===== src/rtl/pipelined_rca_adder.sv =====
// Pipelined ripple-carry adder/subtractor: WIDTH bits split into STAGES slices,
// one registered full-adder chain per slice, valid/ready handshake with global stall.
module pipelined_rca_adder #(
  parameter int unsigned WIDTH  = 16,
  parameter int unsigned STAGES = 4
) (
  input  logic             clk,
  input  logic             rst,
  input  logic             in_valid,
  output logic             in_ready,
  input  logic [WIDTH-1:0] a,
  input  logic [WIDTH-1:0] b,
  input  logic             cin,
  input  logic             sub,
  output logic             out_valid,
  input  logic             out_ready,
  output logic [WIDTH-1:0] s,
  output logic             cout,
  output logic             ovf
);

  localparam int unsigned SliceW = WIDTH / STAGES;

  logic             adv;
  logic [WIDTH-1:0] op_a    [STAGES];
  logic [WIDTH-1:0] op_b    [STAGES];
  logic [WIDTH-1:0] sum_in  [STAGES];
  logic [WIDTH-1:0] sum_out [STAGES];
  logic             c_in    [STAGES];
  logic             c_out   [STAGES];
  logic             vld_in  [STAGES];
  logic             vld_out [STAGES];

  // Whole pipeline advances together; bubbles are not squeezed out.
  assign adv      = out_ready | ~out_valid;
  assign in_ready = adv;

  assign op_a[0]   = a;
  assign op_b[0]   = sub ? ~b : b;
  assign c_in[0]   = sub | cin;
  assign sum_in[0] = '0;
  assign vld_in[0] = in_valid;

  for (genvar k = 1; k < STAGES; k++) begin : g_link
    assign c_in[k]   = c_out[k-1];
    assign sum_in[k] = sum_out[k-1];
    assign vld_in[k] = vld_out[k-1];
  end

  for (genvar k = 0; k < STAGES; k++) begin : g_stage
    logic [SliceW-1:0] x;
    logic [SliceW-1:0] y;
    logic [SliceW-1:0] sl_sum;
    logic              carry;
    logic [WIDTH-1:0]  sum_d;
    logic              vld_q;
    logic              c_q;
    logic [WIDTH-1:0]  sum_q;

    assign x = op_a[k][k*SliceW +: SliceW];
    assign y = op_b[k][k*SliceW +: SliceW];

    always_comb begin
      sl_sum = '0;
      carry  = c_in[k];
      for (int i = 0; i < SliceW; i++) begin
        sl_sum[i] = x[i] ^ y[i] ^ carry;
        carry     = (x[i] & y[i]) | (x[i] & carry) | (y[i] & carry);
      end
    end

    // Earlier slices arrive already placed; this stage ORs its own slice in.
    always_comb begin
      sum_d                      = '0;
      sum_d[k*SliceW +: SliceW]  = sl_sum;
      sum_d                      = sum_d | sum_in[k];
    end

    always_ff @(posedge clk or posedge rst) begin
      if (rst) begin
        vld_q <= 1'b0;
        c_q   <= 1'b0;
        sum_q <= '0;
      end else if (adv) begin
        vld_q <= vld_in[k];
        c_q   <= carry;
        sum_q <= sum_d;
      end
    end

    assign vld_out[k] = vld_q;
    assign c_out[k]   = c_q;
    assign sum_out[k] = sum_q;

    if (k < STAGES - 1) begin : g_skew
      logic [WIDTH-1:0] a_q;
      logic [WIDTH-1:0] b_q;

      always_ff @(posedge clk or posedge rst) begin
        if (rst) begin
          a_q <= '0;
          b_q <= '0;
        end else if (adv) begin
          a_q <= op_a[k];
          b_q <= op_b[k];
        end
      end

      assign op_a[k+1] = a_q;
      assign op_b[k+1] = b_q;
    end else begin : g_last
      logic ovf_q;
      logic unused_ops;

      // Carry into the MSB is recovered as sum ^ x ^ y of the top bit.
      always_ff @(posedge clk or posedge rst) begin
        if (rst) begin
          ovf_q <= 1'b0;
        end else if (adv) begin
          ovf_q <= x[SliceW-1] ^ y[SliceW-1] ^ sl_sum[SliceW-1] ^ carry;
        end
      end

      assign ovf        = ovf_q;
      assign unused_ops = ^{op_a[k], op_b[k]};
    end
  end

  assign out_valid = vld_out[STAGES-1];
  assign s         = sum_out[STAGES-1];
  assign cout      = c_out[STAGES-1];

endmodule


===== config.mk =====
export PLATFORM = asap7
export DESIGN_NAME = pipelined_rca_adder
export DESIGN_NICKNAME = d
export VERILOG_FILES = /design/src/rtl/pipelined_rca_adder.sv
export SDC_FILE = /design/constraint.sdc
export NUM_CORES = 1
export LEC_CHECK = 0
export BUFFER_PORTS_ARGS = -buffer_cell BUFx2_ASAP7_75t_R
export CAP_MARGIN = 25
export CORE_MARGIN = 1.2
export CORE_UTILIZATION = 53
export CORNER = TC
export DETAILED_ROUTE_END_ITERATION = 10
export GPL_TIMING_DRIVEN = 0
export PLACE_DENSITY = 0.87
export SLEW_MARGIN = 20
export SYNTH_ARGS = -nofsm -noshare
export SYNTH_HDL_FRONTEND = slang
export SYNTH_SLANG_ARGS = --single-unit

===== constraint.sdc =====
# times in ps, capacitances in fF
create_clock -name clk -period 280 [get_ports clk]
set_input_delay 0 -clock clk [delete_from_list [all_inputs] [get_ports clk]]
set_output_delay 0 -clock clk [all_outputs]
set_load 1 [all_outputs]

# Word-level counts from Yosys, hierarchy flattened
# Cells that the tools add are included.
[classes] n_bitwise=121 n_mux=1
[op_table] operator="1-bit AND" count=48
[op_table] operator="1-bit bitwise OR" count=34
[op_table] operator="1-bit XOR" count=34
[op_table] operator="16-bit two-way mux" count=1
[op_table] operator="16-bit inverter" count=1
[op_table] operator="12-bit by 16-bit bitwise OR with 16-bit output" count=1
[op_table] operator="16-bit bitwise OR" count=1
[op_table] operator="8-bit by 4-bit bitwise OR with 8-bit output" count=1
[op_table] operator="1-bit inverter" count=1
[word_totals] out_inout_bits=20 reg_bits=157

# Depth between registers and ports, before layout
# Gate-level depths: netlist (run 1).
[logic_depth] ltp_word=14 ltp_mapped=12 depth_no_buf=10

# Worst setup path after synthesis (run 1)
# No wires, ideal clock.
[synth_path] path_kind="input to register" from="in sub" to="reg g_stage[0].sum_q[3]" path_slack_ps=-34.5 arrival_ps=288.0 path_stages=12 required_ps=253.5 setup_ps=26.5 path_cell_list="BUFx3 -> BUFx2 -> XOR2x2 -> FAx1 -> INVx1 -> FAx1 -> INVx1 -> FAx1 -> INVx1 -> FAx1 -> OA21x2 -> AOI21x1"
[synth_via] elab_chain_cells=11 elab_cells_between_ends=19 cone_classes="mux (1); bitwise (18)"
[synth_rtl] item="from (decl)" line="14" text="input logic sub,"
[synth_rtl] item="16-bit two-way mux or 1-bit bitwise OR (tied branches)" line="39, 40"
[synth_rtl] item="1-bit AND" line="68" text="carry = (x[i] & y[i]) | (x[i] & carry) | (y[i] & carry);"
[synth_rtl] item="1-bit bitwise OR (2 in series)" line="68"
[synth_rtl] item="1-bit AND" line="68"
[synth_rtl] item="1-bit bitwise OR (2 in series)" line="68"
[synth_rtl] item="1-bit AND" line="68"
[synth_rtl] item="1-bit bitwise OR (2 in series)" line="68"
[synth_rtl] item="1-bit XOR (*)" line="67" text="sl_sum[i] = x[i] ^ y[i] ^ carry;"
[synth_rtl] item="to (signal assigned)" line="87" text="sum_q <= sum_d;"
[synth_rtl] item="to (decl)" line="58" text="logic [WIDTH-1:0] sum_q;"
# Every way passes the cells marked *; elsewhere a longest branch is shown, timed or not.
# A chain may end at the register's enable or synchronous reset.

# Worst setup path in the final report (run 1)
[layout_path] from="reg g_stage[2].g_skew.a_q[12]" to="reg g_stage[3].sum_q[15], in the netlist s[15]"
[layout_via] elab_chain_cells=11 elab_cells_between_ends=14 cone_classes="bitwise (14)"
[layout_rtl] item="from (decl)" line="96" text="logic [WIDTH-1:0] a_q;"
[layout_rtl] item="from (signal assigned)" line="104" text="a_q <= op_a[k];"
[layout_rtl] item="1-bit AND" line="68"
[layout_rtl] item="1-bit bitwise OR (*) (2 in series)" line="68"
[layout_rtl] item="1-bit AND" line="68"
[layout_rtl] item="1-bit bitwise OR" line="68"
[layout_rtl] item="1-bit bitwise OR (*)" line="68"
[layout_rtl] item="1-bit AND" line="68"
[layout_rtl] item="1-bit bitwise OR" line="68"
[layout_rtl] item="1-bit bitwise OR (*)" line="68"
[layout_rtl] item="1-bit XOR (*)" line="67"
[layout_rtl] item="16-bit bitwise OR (*)" line="76" text="sum_d = sum_d | sum_in[k];"
[layout_rtl] item="to (signal assigned)" line="87"
[layout_rtl] item="to (decl)" line="58"
# Marks and branches as above.

==> flow_metrics.py, run 1 <==
metrics = {
    "placement": {
        "io_buffers": 55,
        "post-dp-hpwl_um": 960,
        "dp_cells": 653,
        "place.gp.congestion": 0.571,
    },
    "drt": {
        "drtIter0Drc": 192,
        "dr.pass1.iters": 4,
        "wl_per_cell_um": 1.83,
        "vias": 4811,
        "viasPerCell": 6.25,
        "routed_wl_um": 1410,
        "drc_errors": 0,
        "postRouteAntennaNets": 0,
    },
    "setup_path": {
        "rr_startpoint": "g_stage[2].g_skew.a_q[12]",
        "worstSetupStartpoint": "g_stage[2].g_skew.a_q[12]",
        "crit_slowest_cell": "DFFASRHQNx1",
        "required_ps": 330,
        "crit_path_end_kind": "flop",
        "arrival_ps": 372,
        "cp_slowest_stage_delay_ps": 74,
        "r2r_cells": 8,
        "cp-start-kind": "flop",
        "crit_type": "reg -> reg",
        "crit_fanout": 2,
        "worstPathCellList": "FAx1 -> INVx1 -> FAx1 -> FAx1 -> INVx1 -> FAx1 -> OAI21x1 -> OA21x2",
        "regToRegEndpoint": "s[15]",
        "cp_num_cells": 8,
        "critPathMostFrequentCell": "FAx1",
        "crit_end": "s[15]",
        "path_buf_inv": 2,
        "reg2reg_setup_slack_ps": -43,
        "critPathTopFamily": "adder cells",
    },
    "synthesis": {
        "syn_area_um2": 68.6,
        "syn_inst": 418,
        "synth-xor-area-share_pct": 3.97,
        "syn_area_per_cell_um2": 0.164,
        "synth.distinct_cells": 18,
        "synthSimpleGateAreaFrac_pct": 2.12,
        "yosysWarnings": 1,
        "synth_comb_area_leader": "compound AO/OA/AOI/OAI gates",
        "synth_compound_gate_area_share_pct": 27.9,
        "synth_seq_cells": 97,
        "synth_fa_ha_area_share_pct": 4.76,
        "ys_seq_area_share_pct": 53.6,
    },
    "timing": {
        "max_freq_mhz": 3100,
        "slew_violations": 0,
        "fin_crit_sh_pct": 115,
        "rsz0062_at_grt": "true",
        "setup-violations-final": 6,
        "finalHoldViolCount": 0,
        "finalClockSkew_ps": 4.21,
        "max_slew_margin_pct": 69.8,
        "setup_ws_ps": -42.8,
        "whs_ps": 0.837,
        "period_needed_ps": 323,
        "worstMarginPinSlew_ps": 96.7,
        "setup_tns_ps": -151,
    },
    "run": {
        "cap_violations": 0,
    },
    "floorplan": {
        "core_um2": 125,
        "start_util_pct": 54.9,
        "die_h_um": 13.8,
        "io_pins": 58,
        "design.die.area_um2": 190,
        "die_w_um": 13.8,
        "rows": 41,
    },
    "clock_network": {
        "cts_tree": "built",
        "clock_sinks": 97,
        "cts_made_buffers": 9,
        "cts.path.max_buffers": 2,
        "cts-root-buf": "BUFx4",
        "h-tree-depth": 3,
        "clk_pin_slew_ps": 26,
        "worstSkewPairLatency_ps": 66,
    },
    "cells_and_area": {
        "finalNonFillerCells": 770,
        "final_cell_mix": "BUFx2, DFFASRHQNx1, TIEHIx1",
        "fin_nets": 738,
        "areaGrowthSynthToFinish_pct": 29.8,
        "layout_commonest_cell": "BUFx2",
        "post_route_cells_drive_above_1_share_pct": 45.8,
        "fillers": 548,
        "antenna_cells": 0,
    },
    "power": {
        "ir_drop_mv": 13.5,
        "p_leak_nw": 56.3,
        "p_per_area_mw_per_mm2": 21500,
    },
    "global_routing": {
        "grt_usage_pct": 9.44,
        "grt_pass1_wl_um": 2330,
        "first_global_vias": 4735,
        "grt_start_max_net_pins": 40,
        "grt_overflow": 0,
    },
    "run_status": {
        "status": "finished, violations left",
        "violations": "negative setup slack",
    },
    "min_path": {
        "hp-class": "in -> reg",
    },
}
-- where the power goes --
group	switching (mW)	total [mW]	internal, mW
clock network	0.129	0.224	0.0948
logic	0.441	0.897	0.456
registers	0.125	0.793	0.668
total	0.696	1.91	1.22
-- cells by family (layout without fill, tap and decap cells) --
family          after synthesis  count (layout)
other cells                   1              97
fa+ha+maj                    16              16
flops                        97              97
xor+xnor                     17              17
simple gates                 16              16
buf+inv                      92             266
compound gates              179             179
-- repair_timing --
action	CTS	global route
setup buffers	3	3
gates resized for setup	4	0
endpoints found under the hold margin	138	0
pin swaps	7	2
setup endpoints to repair	6	7
hold buffers	96	0
-- cells in the mapped netlist (all sizes together) --
master	n	share of area, %
TIEHI	1	0.064
BUF	33	3.8
NOR2	1	0.21
XNOR2	13	3.0
AOI21	41	7.0
NAND2	1	0.13
OR3	13	1.7
FA	16	4.8
DFFASRHQN	97	54
OA21	83	12
AO21	17	2.2
OR2	1	0.13
OAI21	38	6.5
INV	59	3.8
XOR2	4	0.93
-- sequential cells by signal, summed over array words and instances, names as in the netlist --
register / count
cout: 1
g_stage.c_q: 3
g_stage.g_skew.a_q: 24
g_stage.g_skew.b_q: 24
g_stage.sum_q: 24
g_stage.vld_q: 3
out_valid: 1
ovf: 1
s: 16
-- metal layers --
| layer | GRT usage (%) | routed length (µm) |
|---|---|---|
| M5 | 3.02 | 44 |
| M7 | 0 | 0 |
| M6 | 0 | 0 |
| M2 | 20.5 | 430 |
| M3 | 20.7 | 759 |
| M4 | 1.67 | 175 |
-- how the worst min path moves through the flow --
| stage | depth (start not counted) | startpoint | to | slack (ps) |
|---|---|---|---|---|
| 6_report | 5 | cin | g_stage[0].sum_q[0] | 0.8 |
| 5_1_grt | 5 | b[0] | g_stage[0].sum_q[0] | 0.9 |
| 4_1_cts | 5 | cin | g_stage[0].sum_q[0] | 0.8 |
| 3_3_place_gp | 3 | b[11] | g_stage[0].g_skew.b_q[11] | 34 |
| 3_5_place_dp | 2 | rst | s[4] | 22 |
| 2_1_floorplan | 2 | b[10] | g_stage[0].g_skew.b_q[10] | 18 |
-- tightest hold or removal path, delay by kind of cell --
kind                       cells  cell delay, ps
AOI/OAI and AO/OA              2              27
and+or+nand+nor                1              24
adders and majority gates      1              18
buffers and inverters          1              15
-- per-stage QoR --
stage          power (mW)  cell area [µm²]  utilization (%)  setup WS [ps]
4_1_cts              1.89             88.8             71.1          -50.4
2_1_floorplan        1.48             72.9                -          -26.7
3_5_place_dp         1.63             79.9             64.0          -53.5
5_1_grt              1.98             89.1             71.3          -61.4
3_3_place_gp         1.61             79.3             63.4          -51.4
6_report             1.91             89.1             71.3          -42.8
-- final cells by class --
type                    count  area [µm²]  share of cell area, %
plain buffers              33        2.61                   2.93
clock buffers              13        1.44                   1.62
clock inverters             2       0.146                  0.164
inverters                  59        2.70                   3.03
multi-input cells         228        26.6                   29.9
flip-flops and latches     97        36.8                   41.3
well taps                  82        2.39                   2.68
tie cells                  97        4.24                   4.76
repair buffers            159        12.2                   13.7
No activity file was read; power rests on OpenSTA's default activity.
==> run 2: changes to the inputs <==
Settings changed: ABC_AREA set to 1, CORE_UTILIZATION 53 to 55, HOLD_SLACK_MARGIN set to 6.0, PLACE_DENSITY 0.87 to 0.86.
Clock period 280 ps to 300 ps, I/O delays scaled along.
==> run 2 against run 1 <==
  * Critical path depth is the same
  * Sequential power shrank 8.3%
  * Hold slack gained 7.2 ps
  * Combinational power shrank 4.1%
  * Critical path type unchanged
  * Global-route usage shrank 0.38 points
  * Sequential cell count is the same
  * The run still ends with negative setup slack unresolved
  * Design area grew 4.8%
  * Register-to-register slack gained 23 ps
==> flow_metrics.py, run 2 <==
metrics = {
    "power": {
        "p_sw_uw": 721,
        "p_clk_share_pct": 11.6,
        "power.internal_mw": 1.07,
        "p_comb_share_pct": 47.9,
        "ir_drop_mv": 9.91,
        "p_leak_nw": 59.6,
        "p_sw_share_pct": 40.1,
        "pwr-share-seq_pct": 40.5,
        "p_per_area_mw_per_mm2": 19200,
    },
    "drt": {
        "dr.pass1.iters": 4,
        "routed_wl_um": 1330,
        "wl_per_cell_um": 1.61,
        "drc_errors": 0,
        "wl_m3_um": 726,
        "viasPerCell": 5.70,
        "postRouteAntennaNets": 0,
        "wl_m4_um": 133,
        "routed.top_layer": "M5",
        "m2Wirelength_um": 409,
        "vias": 4695,
        "drtIter0Drc": 108,
    },
    "clock_network": {
        "cts_tree": "built",
        "cts_made_buffers": 9,
        "clk_pin_slew_ps": 26,
        "h-tree-depth": 3,
        "worstSkewPairLatency_ps": 66,
        "cts-root-buf": "BUFx4",
        "clock_sinks": 97,
        "cts.path.max_buffers": 2,
    },
    "setup_path": {
        "crit_fanout": 2,
        "crit_type": "reg -> reg",
        "arrival_ps": 366,
        "crit_slowest_cell": "DFFASRHQNx1",
        "required_ps": 346,
        "cp_slowest_stage_delay_ps": 73,
        "worstPathCellList": "FAx1 -> INVx1 -> FAx1 -> FAx1 -> INVx1 -> FAx1 -> XNOR2x2 -> OAI21x1",
        "cp-start-kind": "flop",
        "crit_path_end_kind": "flop",
        "critPathMostFrequentCell": "FAx1",
    },
    "synthesis": {
        "synth.top_cells.by_count": "OAI21x1, DFFASRHQNx1, INVx1, NAND2x1, FAx1",
        "async_flop_share_pct": 100,
        "yosysWarnings": 1,
        "syn_inst": 447,
        "synth.distinct_cells": 16,
        "syn_area_per_cell_um2": 0.159,
        "synth-main-ff-cell": "DFFASRHQNx1",
        "synth_seq_cells": 97,
        "yosysTopAreaCellShare_pct": 51.9,
        "syn_area_um2": 70.9,
        "yosys-top-cells-area": "DFFASRHQNx1, OAI21x1, NAND2x1, INVx1, FAx1",
        "ys_seq_area_share_pct": 51.9,
        "yosysTopAreaCell": "DFFASRHQNx1",
        "synth_most_common_cell": "OAI21x1",
    },
    "cells_and_area": {
        "fin_nets": 792,
        "top_regs": "g_stage.g_skew.a_q (24), g_stage.g_skew.b_q (24), g_stage.sum_q (24)",
        "final_cell_mix": "BUFx2, OAI21x1, DFFASRHQNx1, TIEHIx1, INVx1",
        "antenna_cells": 0,
        "fillers": 534,
        "areaGrowthSynthToFinish_pct": 31.7,
        "post_route_cells_drive_above_1_share_pct": 33.7,
        "layout_commonest_cell": "BUFx2",
    },
    "timing": {
        "finalHoldViolCount": 0,
        "setup_ws_ps": -19.3,
        "period_needed_ps": 319,
        "rsz0062_at_grt": "true",
        "whs_ps": 8.06,
        "max_freq_mhz": 3130,
        "max_slew_margin_pct": 72.5,
        "slew_violations": 0,
        "finalClockSkew_ps": 4.29,
        "worstMarginPinSlew_ps": 88.1,
        "fin_crit_sh_pct": 106,
        "setup-violations-final": 4,
        "setup_tns_ps": -35.3,
    },
    "floorplan": {
        "rows": 41,
        "design.die.area_um2": 189,
        "start_util_pct": 56.7,
        "io_pins": 58,
        "die_w_um": 13.8,
        "die_h_um": 13.8,
        "core_um2": 125,
    },
    "run": {
        "cap_violations": 0,
    },
    "run_status": {
        "status": "finished, violations left",
        "violations": "negative setup slack",
    },
    "placement": {
        "place.gp.congestion": 0.572,
        "dp_slack_ps": -28.9,
        "io_buffers": 55,
        "post-dp-hpwl_um": 870,
    },
    "min_path": {
        "hp-class": "in -> reg",
    },
    "global_routing": {
        "grt_overflow": 0,
        "grt_start_max_net_pins": 41,
        "grt_pass1_wl_um": 2250,
        "grt_usage_pct": 9.07,
        "first_global_vias": 4760,
    },
}
## run 2: repair_timing
| action | 4_1_cts | 5_1_grt |
|---|---|---|
| pin swaps | 12 | 7 |
| hold endpoints to repair | 90 | 1 |
| resized for setup | 3 | 3 |
| hold buffers | 121 | 1 |
| endpoints found under the setup margin | 4 | 5 |
| setup buffers | 3 | 2 |
## run 2: stage by stage
step	util, %	cell area (µm²)	power, mW	std cells
floorplan	-	75.1	1.37	543
global placement	65.3	81.5	1.48	680
detailed placement	65.9	82.3	1.50	682
CTS	74.5	93.0	1.78	821
global route	74.7	93.3	1.87	824
finish	74.7	93.3	1.80	824
## run 2: power by group through the flow
stage	sequential, mW	clock, mW	combinational (mW)
after floorplan	0.725	0	0.646
after global placement	0.736	0	0.748
after detailed placement	0.737	0	0.765
after CTS	0.726	0.208	0.848
after global routing	0.737	0.221	0.910
final	0.727	0.208	0.860
## run 2: worst paths after layout
kind	to	cells after the start	slack [ps]	from
worst max register to register	ovf	8	-19	g_stage[2].c_q
max in group asynchronous	g_stage[1].sum_q[0]	8	213	rst
worst min-delay path	g_stage[0].g_skew.b_q[7]	6	8	b[7]
min in group asynchronous	g_stage[2].sum_q[9]	7	24	rst
worst max-delay path	ovf	8	-19	g_stage[2].c_q
worst min register to register	out_valid	1	50	g_stage[2].vld_q
## run 2: cells by family (layout without fill, tap and decap cells)
logic type                 after synthesis  after routing  share of synthesized area (%)
buffers and inverters                  121            320                           10.8
AOI/OAI and AO/OA                      113            113                           18.6
DFF                                     97             97                           51.9
and+or+nand+nor                         82             82                           10.2
xor gates and xnor gates                17             17                           3.85
adders and majority gates               16             16                           4.61
other                                    1             97                         0.0617
## run 2: area by class of cell
type / count / area, µm² / area share, %
Buffer: 24 / 3.44 / 3.69
Clock buffer: 13 / 1.44 / 1.55
Clock inverter: 2 / 0.146 / 0.156
Inverter: 97 / 4.40 / 4.72
Multi-Input combinational cell: 228 / 26.4 / 28.3
Sequential cell: 97 / 36.8 / 39.4
Tap cell: 82 / 2.39 / 2.56
Tie cell: 97 / 4.24 / 4.55
Timing Repair Buffer: 184 / 14.1 / 15.1
## run 2: per-layer routing
layer	up-vias	GRT usage [%]
M2	2573	19.1
M3	284	19.8
M6	0	0
M4	51	1.93
M7	-	0
M1	1787	-
M5	0	3.46
## run 2: critical path: cells and delay by family, from the launching register on
kind / cells / cell delay, ps
XOR/XNOR: 1 / 43
adder cells (fa/ha/maj): 4 / 128
flip-flops: 1 / 73
buffers and inverters: 2 / 42
AO/OA/AOI/OAI: 1 / 13
==> run 3: changes to the inputs <==
Settings changed: CORE_ASPECT_RATIO set to 0.7, CTS_BUF_LIST set to BUFx4_ASAP7_75t_R, GPL_ROUTABILITY_DRIVEN set to 0.
==> run 3 against run 2 <==
  * The flow still finishes with violations (negative setup slack)
  * Routed wire length increased by 2.0%
  * Combinational power hardly changed
  * Sequential cell count unchanged
  * Worst setup slack improved by 6.1 ps
  * Power is 1.2% lower
  * Via count up 3.2%
  * Core utilization is 0.34 points higher
  * Sequential power barely moved
  * Clock skew up 0.59 ps
  * Design area shrank 0.36%
  * Hold slack gained 2.5 ps
  * Register-to-register slack better by 6 ps
  * Largest cell class unchanged
  * Largest power group unchanged
==> flow_metrics.py, run 3 (same netlist as run 2, synthesis figures left out) <==
metrics = {
    "setup_path": {
        "required_ps": 348,
        "critPathMostFrequentCell": "FAx1",
        "worstPathCellList": "FAx1 -> INVx1 -> FAx1 -> FAx1 -> INVx1 -> FAx1 -> XNOR2x2 -> OAI21x1",
        "crit_type": "reg -> reg",
        "crit_fanout": 2,
        "cp_slowest_stage_delay_ps": 72,
        "crit_path_end_kind": "flop",
        "cp-start-kind": "flop",
        "crit_slowest_cell": "DFFASRHQNx1",
        "arrival_ps": 361,
    },
    "floorplan": {
        "start_util_pct": 57.2,
        "die_w_um": 16.0,
        "io_pins": 58,
        "design.die.area_um2": 190,
        "core_um2": 124,
        "die_h_um": 11.9,
        "rows": 34,
    },
    "drt": {
        "routed_wl_um": 1350,
        "drtIter0Drc": 165,
        "drc_errors": 0,
        "vias": 4845,
        "viasPerCell": 5.94,
        "wl_per_cell_um": 1.66,
        "dr.pass1.iters": 3,
        "postRouteAntennaNets": 0,
    },
    "placement": {
        "post-dp-hpwl_um": 906,
        "io_buffers": 55,
        "dp_slack_ps": -34.0,
    },
    "timing": {
        "finalHoldViolCount": 0,
        "whs_ps": 10.6,
        "rsz0062_at_grt": "true",
        "setup-violations-final": 3,
        "slew_violations": 0,
        "period_needed_ps": 313,
        "worstMarginPinSlew_ps": 115,
        "setup_ws_ps": -13.3,
        "fin_crit_sh_pct": 104,
        "max_freq_mhz": 3190,
        "max_slew_margin_pct": 64.1,
        "finalClockSkew_ps": 4.88,
    },
    "global_routing": {
        "grt_start_max_net_pins": 45,
        "grt_usage_pct": 9.15,
        "grt_overflow": 0,
        "grt_pass1_wl_um": 2240,
        "first_global_vias": 4718,
    },
    "cells_and_area": {
        "areaGrowthSynthToFinish_pct": 31.2,
        "final_cell_mix": "BUFx2, OAI21x1, DFFASRHQNx1, TIEHIx1, INVx1",
        "top_regs": "g_stage.g_skew.a_q (24), g_stage.g_skew.b_q (24), g_stage.sum_q (24)",
        "final_core_util_pct": 75.0,
        "fin_nets": 796,
        "layout_commonest_cell": "BUFx2",
        "post_route_cells_drive_above_1_share_pct": 33.9,
        "antenna_cells": 0,
    },
    "power": {
        "p_per_area_mw_per_mm2": 19100,
        "ir_drop_mv": 5.99,
        "p_leak_nw": 59.5,
    },
    "min_path": {
        "hp-class": "in -> reg",
    },
    "clock_network": {
        "clock_sinks": 97,
        "cts-root-buf": "BUFx4",
        "cts_made_buffers": 9,
        "cts_tree": "built",
        "cts.path.max_buffers": 2,
        "clk_pin_slew_ps": 30,
        "worstSkewPairLatency_ps": 67,
        "h-tree-depth": 3,
    },
    "run_status": {
        "status": "finished, violations left",
        "violations": "negative setup slack",
    },
    "run": {
        "cap_violations": 0,
    },
}
[run 3: per-stage QoR]
| step | cells | setup TNS, ps | power, mW | instance area [µm²] |
|---|---|---|---|---|
| CTS | 809 | -25.2 | 1.76 | 92.5 |
| global route | 815 | -59.8 | 1.84 | 93.0 |
| global placement | 666 | -3743 | 1.48 | 81.1 |
| floorplan | 543 | 0 | 1.37 | 75.1 |
| finish | 815 | -20.0 | 1.78 | 93.0 |
| detailed placement | 668 | -65.9 | 1.50 | 81.9 |
[run 3: where the power goes]
group	leakage, nW	switching (mW)	internal, mW	total (mW)
Combinational	41.1	0.483	0.377	0.859
Sequential	16.8	0.114	0.613	0.727
Clock	1.53	0.127	0.0620	0.189
[run 3: path summary, 6_finish.rpt]
check,cells past startpoint,slack (ps),end,startpoint
setup / recovery,8,-13,ovf,g_stage[2].c_q
hold / removal,6,11,g_stage[0].g_skew.b_q[6],b[6]
setup reg to reg,8,-13,ovf,g_stage[2].c_q
hold reg to reg,1,51,g_stage[2].sum_q[2],g_stage[1].sum_q[2]
max in group asynchronous,8,215,g_stage[1].g_skew.b_q[9],rst
min in group asynchronous,7,18,g_stage[2].sum_q[4],rst
[run 3: area by class of cell]
class	count	area, µm²
clock inverters	7	0.467
flip-flops and latches	97	36.8
well taps	68	1.98
clock buffers	9	0.919
repair buffers	188	14.4
tie cells	97	4.24
plain buffers	24	3.44
inverters	97	4.37
multi-input cells	228	26.4
fillers	527	30.9
[run 3: critical path, delay by kind of cell (launching register included)]
family	cells	cell delay [ps]
xor+xnor	1	43
flops	1	72
compound gates	1	12
buf+inv	2	41
fa+ha+maj	4	125
[run 3: routing by layer]
layer	vias up	wire length [µm]	global-route usage, %	part of all wire (%)
M1	1797	-	-	-
M7	-	0	0	0
M2	2671	459	20.6	34
M5	0	43	2.29	3.2
M3	334	700	19.2	52
M6	0	0	0	0
M4	43	148	2.53	11
[run 3: what timing repair did]
action / in CTS / in global routing
setup endpoints to repair: 3 / 5
pin swaps: 7 / 8
hold endpoints to repair: 87 / 3
hold buffers: 122 / 3
resized for setup: 0 / 4
setup buffers: 3 / 3
